**src/rtl/stopwatch_display.sv**
```systemverilog
// -----------------------------------------------------------------------------
// stopwatch_display
//   Four-digit multiplexed seven-segment driver for a common-anode display.
//   The anodes are scanned round-robin, REFRESH_DIV cycles per digit. Every
//   display output is registered, so anodes and cathodes change on the same
//   edge. In adjustment mode, the digit selected by SEL blinks.
//
//   Optional feature macro: STOPWATCH_DISP_BLINK_EN
//     defined   : the blink counter, blink phase and ADJ/SEL masking are built.
//     undefined : there is no blink logic, ADJ/SEL are ignored, and the ports
//                 are unchanged.
//
// Parameters
//   REFRESH_DIV : clk_c cycles each digit is lit (>= 2)
//   BLINK_DIV   : clk_c cycles per blink half-period (>= 2)
//
// Ports
//   clk_c    in   system clock
//   reset_c  in   asynchronous active-low reset
//   min_tens in   BCD minutes tens   (an[3])
//   min_ones in   BCD minutes ones   (an[2])
//   sec_tens in   BCD seconds tens   (an[1])
//   sec_ones in   BCD seconds ones   (an[0])
//   ADJ      in   adjustment mode active
//   SEL      in   digit under adjustment (00 sec_ones .. 11 min_tens)
//   seg      out  cathodes, active-low, bit order gfedcba
//   an       out  anodes, active-low
//   dp       out  decimal point / colon, active-low, lit in the min_ones slot
// -----------------------------------------------------------------------------
module stopwatch_display #(
  parameter int unsigned REFRESH_DIV = 100000,
  parameter int unsigned BLINK_DIV   = 25000000
) (
  input  logic       clk_c,
  input  logic       reset_c,
  input  logic [3:0] min_tens,
  input  logic [3:0] min_ones,
  input  logic [3:0] sec_tens,
  input  logic [3:0] sec_ones,
  input  logic       ADJ,
  input  logic [1:0] SEL,
  output logic [6:0] seg,
  output logic [3:0] an,
  output logic       dp
);

  localparam int unsigned RW = (REFRESH_DIV > 2) ? $clog2(REFRESH_DIV) : 1;

  logic [RW-1:0] ref_cnt_q, ref_cnt_d;
  logic [1:0]    idx_q, idx_d;
  logic [6:0]    seg_q, seg_d;
  logic [3:0]    an_q, an_d;
  logic          dp_q, dp_d;
  logic          ref_wrap;
  logic          dark;
  logic [3:0]    digit;

  function automatic logic [6:0] decode(input logic [3:0] v);
    logic [6:0] s;
    case (v)
      4'd0:    s = 7'b1000000;
      4'd1:    s = 7'b1111001;
      4'd2:    s = 7'b0100100;
      4'd3:    s = 7'b0110000;
      4'd4:    s = 7'b0011001;
      4'd5:    s = 7'b0010010;
      4'd6:    s = 7'b0000010;
      4'd7:    s = 7'b1111000;
      4'd8:    s = 7'b0000000;
      4'd9:    s = 7'b0010000;
      default: s = 7'b0111111;  // non-BCD shows a dash
    endcase
    return s;
  endfunction

  // Scan timing
  assign ref_wrap = (ref_cnt_q == RW'(REFRESH_DIV - 1));

  always_comb begin
    ref_cnt_d = ref_cnt_q + RW'(1);
    idx_d     = idx_q;
    if (ref_wrap) begin
      ref_cnt_d = '0;
      idx_d     = idx_q + 2'd1;
    end
  end

`ifdef STOPWATCH_DISP_BLINK_EN
  localparam int unsigned BW = (BLINK_DIV > 2) ? $clog2(BLINK_DIV) : 1;

  logic [BW-1:0] blink_cnt_q, blink_cnt_d;
  logic          blink_ph_q, blink_ph_d;

  // The counter is held at zero outside ADJ, so each entry into adjustment
  // starts with a full visible half-period.
  always_comb begin
    blink_cnt_d = blink_cnt_q + BW'(1);
    blink_ph_d  = blink_ph_q;
    if (!ADJ) begin
      blink_cnt_d = '0;
      blink_ph_d  = 1'b0;
    end else if (blink_cnt_q == BW'(BLINK_DIV - 1)) begin
      blink_cnt_d = '0;
      blink_ph_d  = ~blink_ph_q;
    end
  end

  always_ff @(posedge clk_c or negedge reset_c) begin
    if (!reset_c) begin
      blink_cnt_q <= '0;
      blink_ph_q  <= 1'b0;
    end else begin
      blink_cnt_q <= blink_cnt_d;
      blink_ph_q  <= blink_ph_d;
    end
  end

  // ADJ is used live, so leaving adjustment relights the digit on the next edge.
  assign dark = ADJ & blink_ph_q & (idx_q == SEL);
`else
  localparam int unsigned unused_blink_div = BLINK_DIV;
  logic unused_ctrl;
  assign unused_ctrl = ^{ADJ, SEL};
  assign dark        = 1'b0;
`endif

  // Output decode. It uses the current idx, so an output follows an idx
  // change one cycle later.
  always_comb begin
    case (idx_q)
      2'd0:    digit = sec_ones;
      2'd1:    digit = sec_tens;
      2'd2:    digit = min_ones;
      default: digit = min_tens;
    endcase
    seg_d        = decode(digit);
    an_d         = 4'b1111;
    an_d[idx_q]  = dark;
    dp_d         = (idx_q != 2'd2);
  end

  always_ff @(posedge clk_c or negedge reset_c) begin
    if (!reset_c) begin
      ref_cnt_q <= '0;
      idx_q     <= 2'd0;
      seg_q     <= 7'b1111111;
      an_q      <= 4'b1111;
      dp_q      <= 1'b1;
    end else begin
      ref_cnt_q <= ref_cnt_d;
      idx_q     <= idx_d;
      seg_q     <= seg_d;
      an_q      <= an_d;
      dp_q      <= dp_d;
    end
  end

  assign seg = seg_q;
  assign an  = an_q;
  assign dp  = dp_q;

endmodule

```
**config.mk**
```make
export PLATFORM = asap7
export DESIGN_NAME = stopwatch_display
export DESIGN_NICKNAME = d
export VERILOG_FILES = /design/src/rtl/stopwatch_display.sv
export SDC_FILE = /design/constraint.sdc
export NUM_CORES = 1
export LEC_CHECK = 0
export BUFFER_PORTS_ARGS = -buffer_cell BUFx3_ASAP7_75t_R
export CORE_MARGIN = 1
export CORE_UTILIZATION = 55
export CORNER = TC
export CTS_CLUSTER_SIZE = 30
export DETAILED_ROUTE_END_ITERATION = 10
export GPL_ROUTABILITY_DRIVEN = 1
export PLACE_DENSITY = 0.8
export SLEW_MARGIN = 5
export SYNTH_ARGS = -nofsm -noshare
export SYNTH_HDL_FRONTEND = slang
export SYNTH_SLANG_ARGS = --single-unit
```
**constraint.sdc**
```tcl
# times in ps, capacitances in fF
create_clock -name clk_c -period 610 [get_ports clk_c]
set_input_delay 122 -clock clk_c [delete_from_list [all_inputs] [get_ports clk_c]]
set_output_delay 122 -clock clk_c [all_outputs]
set_load 0.5 [all_outputs]
```
==> results.toml, run 1 <==
[outcome]
status = "finished, final reports clean"

[power]
switching_share = 0.298
seq_power_share = 0.465
p_int_uw = 60.6
clockPowerShare = 0.387
switching_power_uw = 25.7
comb_power_share = 0.148
ir_drop_mv = 1.22
p_leak_nw = 21.1
p_per_area_mw_per_mm2 = 2990

[sta]
fmax_mhz = 3030
final_hold_viol_count = 0
rsz0062_at_grt = "false"
timing.final.crit_period_ps = 330
finalSetupViolCount = 0
fin_skew_ps = 5.40
slew_headroom = 0.491
period_share = 0.541
worst_slack_ps = 280
drv_slew = 0
tightest_slew_ps = 163
final.setup.tns_ps = 0

[global_routing]
globalRouteOverflowTotal = 0
grt_pass1_vias = 1516
grt_pass1_wl_um = 622
grt_use_total = 0.0695
grt_start_max_net_pins = 31

[cells_and_area]
area_growth_pct = 22.7
most-common-layout-cells = "DFFASRHQNx1 (30), TIEHIx1 (30), BUFx3 (29)"
n_antenna_cell = 0
nets = 237
drive_above_1_share = 0.361
finalNonFillerCells = 262

[hold_path]
min_path_type = "flop to flop"
hold_depth = 0
holdPathEnd = "ref_cnt_q[0]"
worstHoldStart = "ref_cnt_q[0]"

[yosys]
synth-seq-cells = 30
yosys_warnings = 1
netlist_area_um2 = 23.5
syn_inst = 157
synth_cell_types = 28
yosysSeqAreaShare = 0.484
syn_area_per_cell_um2 = 0.150

[detailed_routing]
vias_per_cell = 5.81
wl_per_cell_um = 1.39
vias = 1523
first_iter_violations = 27
drc_errors = 0
dr.pass1.iters = 2
wirelength_um = 365
detail-route-antenna-nets = 0

[clocking]
postCtsSetupBuffers = 0
cts_tree = "done"
cts_buffers = 5
clkSinkCount = 30
cts_root_buffer = "BUFx2"
ctsHoldBuffers = 0
clk_pin_slew_ps = 30
clk_path_buf_depth = 2
htreeDepth = 2
ctsResizeCount = 0
clock_latency_ps = 50

[floorplanning]
rows = 23
initial_utilization = 0.584
die_area_um2 = 72.8
die_h_um = 8.53
ioPinCount = 33
coreArea_um2 = 40.2
die_w_um = 8.53

[setup_path]
path_cells = "OR5x2 > OR4x2 > OR5x1 > XNOR2x1 > NOR2x2"
cp.required_ps = 643
critical_path.top_delay_family = "simple AND/OR/NAND/NOR gates"
path_class = "flop to flop"
crit_path_top_delay_cell = "DFFASRHQNx1"
path_max_fanout = 6
startpoint = "ref_cnt_q[0]"
reg2regPathDepth = 5
crit_arrival_ps = 362
crit_path_max_incr_delay_ps = 83
rr_endpoint = "ref_cnt_q[16]"
cp_num_cells = 5
crit_buf_inv = 0
reg2reg_slack_ps = 280
end_kind = "flop"
reg2reg_from = "ref_cnt_q[0]"
startpoint_type = "flop"

[flow_run]
maxCapViolCount = 0

[placement]
dp.final_hpwl_um = 285
place_congestion = 0.503
placed_cells = 255
placement.io_buffers = 29
pre_cts_ws_ps = 283
-- final cells by class --
type,instances,area (um^2)
Clock buffer,6,0.539
Clock inverter,1,0.0729
Fill cell,217,11.4
Inverter,24,1.05
Multi-Input combinational cell,96,10.6
Sequential cell,30,11.4
Tap cell,46,1.34
Tie cell,30,1.31
Timing Repair Buffer,29,2.54
-- layer usage --
| metal | GRT usage | wire length, um | share of wire | vias up |
|---|---|---|---|---|
| M1 | - | - | - | 594 |
| M2 | 0.146 | 125 | 0.34 | 806 |
| M3 | 0.134 | 172 | 0.47 | 94 |
| M4 | 0.0260 | 33 | 0.090 | 29 |
| M5 | 0.0391 | 34 | 0.093 | 0 |
| M6 | 0 | 0 | 0 | 0 |
| M7 | 0 | 0 | 0 | - |
-- power by group through the flow --
stage | logic [mW] | registers (mW) | clock network, mW
floorplan | 0.00691 | 0.0413 | 0
global placement | 0.0126 | 0.0414 | 0
detailed placement | 0.0128 | 0.0414 | 0
CTS | 0.0128 | 0.0401 | 0.0341
global route | 0.0135 | 0.0401 | 0.0357
finish | 0.0128 | 0.0401 | 0.0334
-- per-stage QoR --
step	util	power (mW)	hold slack, ps	area, um^2
final	0.716	0.0862	64.9	28.8
after global routing	0.716	0.0893	66.7	28.8
after CTS	0.716	0.0870	64.7	28.8
after detailed placement	0.701	0.0542	63.5	28.2
after global placement	0.701	0.0540	62.0	28.2
after floorplan	-	0.0483	59.6	24.8
-- how the worst max path moves through the flow --
stage	end	slack, ps
CTS	ref_cnt_q[16]	280
global placement	ref_cnt_q[16]	285
detailed placement	ref_cnt_q[16]	283
finish	ref_cnt_q[16]	280
global route	seg[3]	271
floorplan	ref_cnt_q[16]	296
-- state kept, by name, summed over array words and instances, names as in the netlist --
signal,flops
seg,7
ref_cnt_q,17
an,4
idx_q,2
-- cell usage after synthesis, drive strengths merged --
master,count,area (um^2)
AND5,1,0.117
OR2,5,0.437
OAI22,2,0.292
NAND2,11,0.962
BUF,6,0.437
OR5,2,0.248
OA211,8,0.933
AND3,2,0.175
OR4,5,0.569
DFFASRHQN,30,11.4
AND2,6,0.525
XOR2,6,0.962
XNOR2,9,1.47
AOI21,3,0.350
AO21,3,0.262
TIEHI,1,0.0437
OAI21,4,0.467
OR3,6,0.525
INV,24,1.05
NOR2,14,1.28
AO221,1,0.146
AND4,3,0.306
OA21,4,0.408
AOI22,1,0.146
-- worst reg2reg max path, stage by stage, from the launching register on --
cell and delay [ps]:
DFFASRHQNx1 83, OR5x2 75, OR4x2 59, OR5x1 56
XNOR2x1 28, NOR2x2 11
-- logic make-up after synthesis --
| family | after synthesis | share of synthesized area |
|---|---|---|
| simple gates | 55 | 0.219 |
| flops | 30 | 0.484 |
| buf+inv | 30 | 0.0633 |
| compound gates | 26 | 0.128 |
| xor+xnor | 15 | 0.104 |
| other cells | 1 | 0.00186 |
(Power assumes the default switching activity.)
==> run 2: changes to the inputs <==
ABC_AREA = 1   (was not set)
PLACE_DENSITY = 0.79   (was 0.8)
clock period = 340 ps   (was 610 ps; I/O delays follow)
==> run 2 against run 1 <==
Effect of this change: total power is 99% higher; critical endpoint is now ref_cnt_q[13]; synthesized cell count is 27% higher; clock power is 130% higher; non-clock buffer count is 2 higher; critical path depth is 1 higher; maximum frequency is 20% higher.
==> results.toml, run 2 <==
[cells_and_area]
finalNonFillerCells = 314
top_register = "ref_cnt_q"
drive_above_1_share = 0.269
most-common-layout-cells = "INVx1 (37), BUFx3 (31), DFFASRHQNx1 (30), TIEHIx1 (30), NOR2x1 (25)"
fillers = 290
n_antenna_cell = 0
area_growth_pct = 20.9
nets = 284
largest_reg_flops = 17
final_common_cell = "INVx1"

[sta]
timing.final.crit_period_ps = 276
final.setup.tns_ps = 0
fmax_mhz = 3630
final_hold_viol_count = 0
period_share = 0.810
slew_headroom = 0.653
tightest_slew_ps = 111
drv_slew = 0
finalSetupViolCount = 0
rsz0062_at_grt = "false"
worst_slack_ps = 64.5
fin_skew_ps = 4.02

[yosys]
synth-seq-cells = 30
synth_cell_types = 26
yosysSeqAreaShare = 0.420
syn_area_per_cell_um2 = 0.135
yosys-top-cells-count = "INVx1 (37), DFFASRHQNx1 (30), NOR2x1 (25), NAND2x1 (17), OAI21x1 (16)"
netlist_area_um2 = 27.1
async_flop_share = 1.00
syn_inst = 200
synthDominantCellAreaShare = 0.420
yosysTopAreaCell = "DFFASRHQNx1"
yosys_warnings = 1
synth.most_common_cell = "INVx1"
ys_top_cells_by_area = "DFFASRHQNx1 (42%), NOR2x1 (8.1%), OAI21x1 (6.9%)"
ys.flop_type = "DFFASRHQNx1"

[hold_path]
min_path_type = "primary input to async pin"

[power]
p_int_uw = 125
ir_drop_mv = 1.63
switching_share = 0.270
p_per_area_mw_per_mm2 = 5250
switching_power_uw = 46.4
comb_power_share = 0.125
seq_power_share = 0.420
clockPowerShare = 0.455
p_leak_nw = 24.8

[detailed_routing]
wl_m3_um = 190
wl_per_cell_um = 1.29
drt-m2-wl_um = 157
dr_wl_m4_um = 37
first_iter_violations = 30
drc_errors = 0
dr.pass1.iters = 2
detail-route-antenna-nets = 0
wirelength_um = 404
vias = 1787
vias_per_cell = 5.69

[clocking]
cts_tree = "done"
cts_buffers = 5
clk_pin_slew_ps = 28
ctsHoldBuffers = 0
ctsResizeCount = 0
clk_path_buf_depth = 2
cts_root_buffer = "BUFx2"
clock_latency_ps = 50
postCtsSetupBuffers = 0
clkSinkCount = 30
htreeDepth = 2

[setup_path]
rr_endpoint = "ref_cnt_q[13]"
crit_arrival_ps = 309
reg2regPathDepth = 6
path_class = "flop to flop"
cp.required_ps = 374
reg2reg_from = "ref_cnt_q[0]"
path_max_fanout = 6
startpoint_type = "flop"
end_kind = "flop"
reg2reg_slack_ps = 64

[global_routing]
grt_pass1_vias = 1611
grt_use_total = 0.0682
globalRouteOverflowTotal = 0
grt_pass1_wl_um = 691
grt_start_max_net_pins = 31

[placement]
placement.io_buffers = 29
dp.final_hpwl_um = 324
placed_cells = 306
pre_cts_ws_ps = 71.3
place_congestion = 0.505

[outcome]
status = "finished, final reports clean"

[floorplanning]
rows = 25
die_w_um = 9.02
coreArea_um2 = 47.0
die_h_um = 9.02
die_area_um2 = 81.3
initial_utilization = 0.576
ioPinCount = 33

[flow_run]
maxCapViolCount = 0
-- run 2: changes by cell type in the layout (fill, tap and decap cells not counted), moves of 5 or more --
cell,change
OA211x2,-8
NOR2x1,+12
OR2x2,-5
NAND2x1,+6
AND3x1,+10
OAI21x1,+12
INVx1,+13
AOI21x1,+6
XNOR2x2,-7
-- run 2: power groups by stage --
stage	registers [mW]	logic [mW]	clock network, mW
2_1_floorplan	0.0744	0.0107	0
3_3_place_gp	0.0744	0.0215	0
3_5_place_dp	0.0744	0.0216	0
4_1_cts	0.0721	0.0217	0.0793
5_1_grt	0.0722	0.0230	0.0824
6_report	0.0721	0.0215	0.0782
-- run 2: critical path: stages (launching register included) --
cell	delay, ps
DFFASRHQNx1	73
NOR2x1	23
NAND2x1	29
NOR2x2	28
NAND2x2	34
NOR2x1	29
XOR2x2	39
-- run 2: cell families (layout without fill, tap and decap cells) --
| kind of cell | after synthesis | after routing | synth area share |
|---|---|---|---|
| and+or+nand+nor | 81 | 81 | 0.287 |
| buffers and inverters | 47 | 82 | 0.100 |
| AOI/OAI and AO/OA | 30 | 30 | 0.125 |
| DFF | 30 | 30 | 0.420 |
| xor gates and xnor gates | 11 | 11 | 0.0657 |
| other | 1 | 30 | 0.00162 |
-- run 2: worst max path at each step --
stage,end,slack (ps),startpoint,cells past startpoint
floorplan,seg[5],88,idx_q[0],8
global placement,ref_cnt_q[13],74,ref_cnt_q[0],6
detailed placement,ref_cnt_q[9],71,ref_cnt_q[0],7
CTS,ref_cnt_q[13],64,ref_cnt_q[0],6
global route,ref_cnt_q[13],53,ref_cnt_q[0],6
finish,ref_cnt_q[13],64,ref_cnt_q[0],6
-- run 2: layer usage --
| layer | GRT usage | vias up | part of all wire |
|---|---|---|---|
| M4 | 0.0271 | 26 | 0.092 |
| M5 | 0.0289 | 0 | 0.047 |
| M2 | 0.158 | 954 | 0.39 |
| M7 | 0 | - | 0 |
| M1 | - | 709 | - |
| M3 | 0.123 | 98 | 0.47 |
| M6 | 0 | 0 | 0 |
-- run 2: final cells by class --
| class | instances | area, um^2 | share of cell area |
|---|---|---|---|
| well taps | 50 | 1.46 | 0.0445 |
| inverters | 43 | 2.04 | 0.0624 |
| multi-input cells | 122 | 12.9 | 0.396 |
| flip-flops and latches | 30 | 11.4 | 0.347 |
| repair buffers | 31 | 2.71 | 0.0829 |
| tie cells | 30 | 1.31 | 0.0401 |
| clock buffers | 8 | 0.889 | 0.0272 |
-- run 2: stage by stage --
step / area [um^2] / total power, mW / utilization / hold WS, ps
after global placement: 31.8 / 0.0959 / 0.677 / 52.9
after global routing: 32.7 / 0.178 / 0.696 / 25.5
after floorplan: 28.3 / 0.0851 / - / 41.3
after detailed placement: 31.8 / 0.0961 / 0.677 / 53.7
final: 32.7 / 0.172 / 0.696 / 24.1
after CTS: 32.7 / 0.173 / 0.696 / 27.0
==> run 3: changes to the inputs <==
ABC_AREA = 0   (was 1)
PLACE_DENSITY = 0.8   (was 0.79)
clock period = 270 ps   (was 340 ps; I/O delays follow)
==> run 3 against run 2 <==
Effect of this change: critical endpoint is now ref_cnt_q[16]; sequential power up 26%; largest cell class is now sequential cells; the flow now finishes with violations (negative setup slack); clock power up 17%; die area down 10%; maximum frequency down 2.0%.
==> results.toml, run 3 (synthesis results as in run 1) <==
[clocking]
clkSinkCount = 30
clk_pin_slew_ps = 28
htreeDepth = 2
clock_latency_ps = 49
clk_path_buf_depth = 2
cts_tree = "done"
cts_root_buffer = "BUFx2"
cts_buffers = 5
ctsResizeCount = 0

[setup_path]
path_max_fanout = 4
reg2reg_from = "ref_cnt_q[1]"
rr_endpoint = "ref_cnt_q[16]"
crit_path_max_incr_delay_ps = 65
cp.required_ps = 302
end_kind = "flop"
reg2reg_slack_ps = -11
startpoint_type = "flop"
path_cells = "OR5x2 > OR4x2 > OR5x1 > XNOR2x1 > NOR2x2"
crit_path_top_delay_cell = "DFFASRHQNx1"
crit_arrival_ps = 313
reg2regPathDepth = 5
path_class = "flop to flop"

[floorplanning]
die_area_um2 = 72.8
initial_utilization = 0.584
ioPinCount = 33
die_w_um = 8.53
coreArea_um2 = 40.2
die_h_um = 8.53
rows = 23

[placement]
place_congestion = 0.504
dp.final_hpwl_um = 302
placement.io_buffers = 29

[hold_path]
min_path_type = "primary input to async pin"

[cells_and_area]
final_core_util = 0.776
fillers = 211
most-common-layout-cells = "BUFx3 (51), DFFASRHQNx1 (30), TIEHIx1 (30)"
largest_reg_flops = 17
top_register = "ref_cnt_q"
n_antenna_cell = 0
final_common_cell = "BUFx3"
nets = 260
area_growth_pct = 32.9
drive_above_1_share = 0.427

[sta]
fin_skew_ps = 4.15
rsz0062_at_grt = "true"
final_hold_viol_count = 0
slew_headroom = 0.683
finalSetupViolCount = 2
final.setup.tns_ps = -18.2
tightest_slew_ps = 102
worst_slack_ps = -11.2
timing.final.crit_period_ps = 281
drv_slew = 0
fmax_mhz = 3560
period_share = 1.04

[power]
switching_power_uw = 56.8
p_int_uw = 154
seq_power_share = 0.429
p_per_area_mw_per_mm2 = 6770
switching_share = 0.269
fin_total_pwr_uw = 211
p_leak_nw = 26.3
ir_drop_mv = 2.99
clockPowerShare = 0.431
comb_power_share = 0.140

[global_routing]
grt_use_total = 0.0717
grt_pass1_wl_um = 636
globalRouteOverflowTotal = 0
grt_pass1_vias = 1522
grt_start_max_net_pins = 31

[detailed_routing]
vias_per_cell = 5.56
wl_per_cell_um = 1.34
detail-route-antenna-nets = 0
dr.pass1.iters = 2
drc_errors = 0
vias = 1584
wirelength_um = 382
first_iter_violations = 34

[outcome]
status = "finished, violations left"
failed_checks = "negative setup slack"

[flow_run]
maxCapViolCount = 0
## run 3: layer usage
metal | share of wire | wire, um | vias up | track usage
M1 | - | - | 640 | -
M3 | 0.50 | 191 | 80 | 0.145
M2 | 0.34 | 130 | 848 | 0.139
M5 | 0.050 | 19 | 0 | 0.0260
M6 | 0 | 0 | 0 | 0
M4 | 0.11 | 41 | 16 | 0.0437
M7 | 0 | 0 | - | 0
## run 3: worst max-delay path: cells and delay by family (launching register included)
family	cells	cell delay (ps)
and+or+nand+nor	4	169
DFF	1	65
xor gates and xnor gates	1	28
## run 3: through the flow
| step | area [um^2] | hold WS, ps | std cells | setup slack (ps) |
|---|---|---|---|---|
| CTS | 31.0 | 9.88 | 283 | -10.8 |
| global route | 31.2 | 5.46 | 285 | -17.1 |
| finish | 31.2 | 9.23 | 285 | -11.2 |
| detailed placement | 30.3 | 69.5 | 276 | -4.45 |
| global placement | 30.3 | 69.3 | 276 | -1.88 |
| floorplan | 24.9 | 27.3 | 186 | -32.8 |
## run 3: cell type report
| cell class | count | area (um^2) | area share |
|---|---|---|---|
| tap | 46 | 1.34 | 0.0430 |
| inverter | 24 | 1.05 | 0.0336 |
| clock buffer | 7 | 0.773 | 0.0248 |
| sequential | 30 | 11.4 | 0.364 |
| timing repair buffer | 52 | 4.61 | 0.148 |
| multi-input combinational | 96 | 10.8 | 0.345 |
| tie | 30 | 1.31 | 0.0420 |
## run 3: power groups by stage
stage | Clock [mW] | Sequential, mW | Combinational [mW]
2_1_floorplan | 0 | 0.0934 | 0.0156
3_3_place_gp | 0 | 0.0934 | 0.0290
3_5_place_dp | 0 | 0.0935 | 0.0295
4_1_cts | 0.0930 | 0.0906 | 0.0296
5_1_grt | 0.0971 | 0.0906 | 0.0312
6_report | 0.0912 | 0.0906 | 0.0295
## run 3: repair_timing
action	CTS	global route
pin swaps	2	3
hold buffers	0	0
setup endpoints to repair	2	5
setup buffers	0	3
## run 3: worst max-delay path by stage
stage | slack (ps) | end | from
floorplan | -33 | ref_cnt_q[16] | ref_cnt_q[1]
global placement | -2 | ref_cnt_q[16] | ref_cnt_q[3]
detailed placement | -4 | ref_cnt_q[16] | ref_cnt_q[3]
CTS | -11 | ref_cnt_q[16] | ref_cnt_q[1]
global route | -17 | ref_cnt_q[16] | ref_cnt_q[1]
finish | -11 | ref_cnt_q[16] | ref_cnt_q[1]
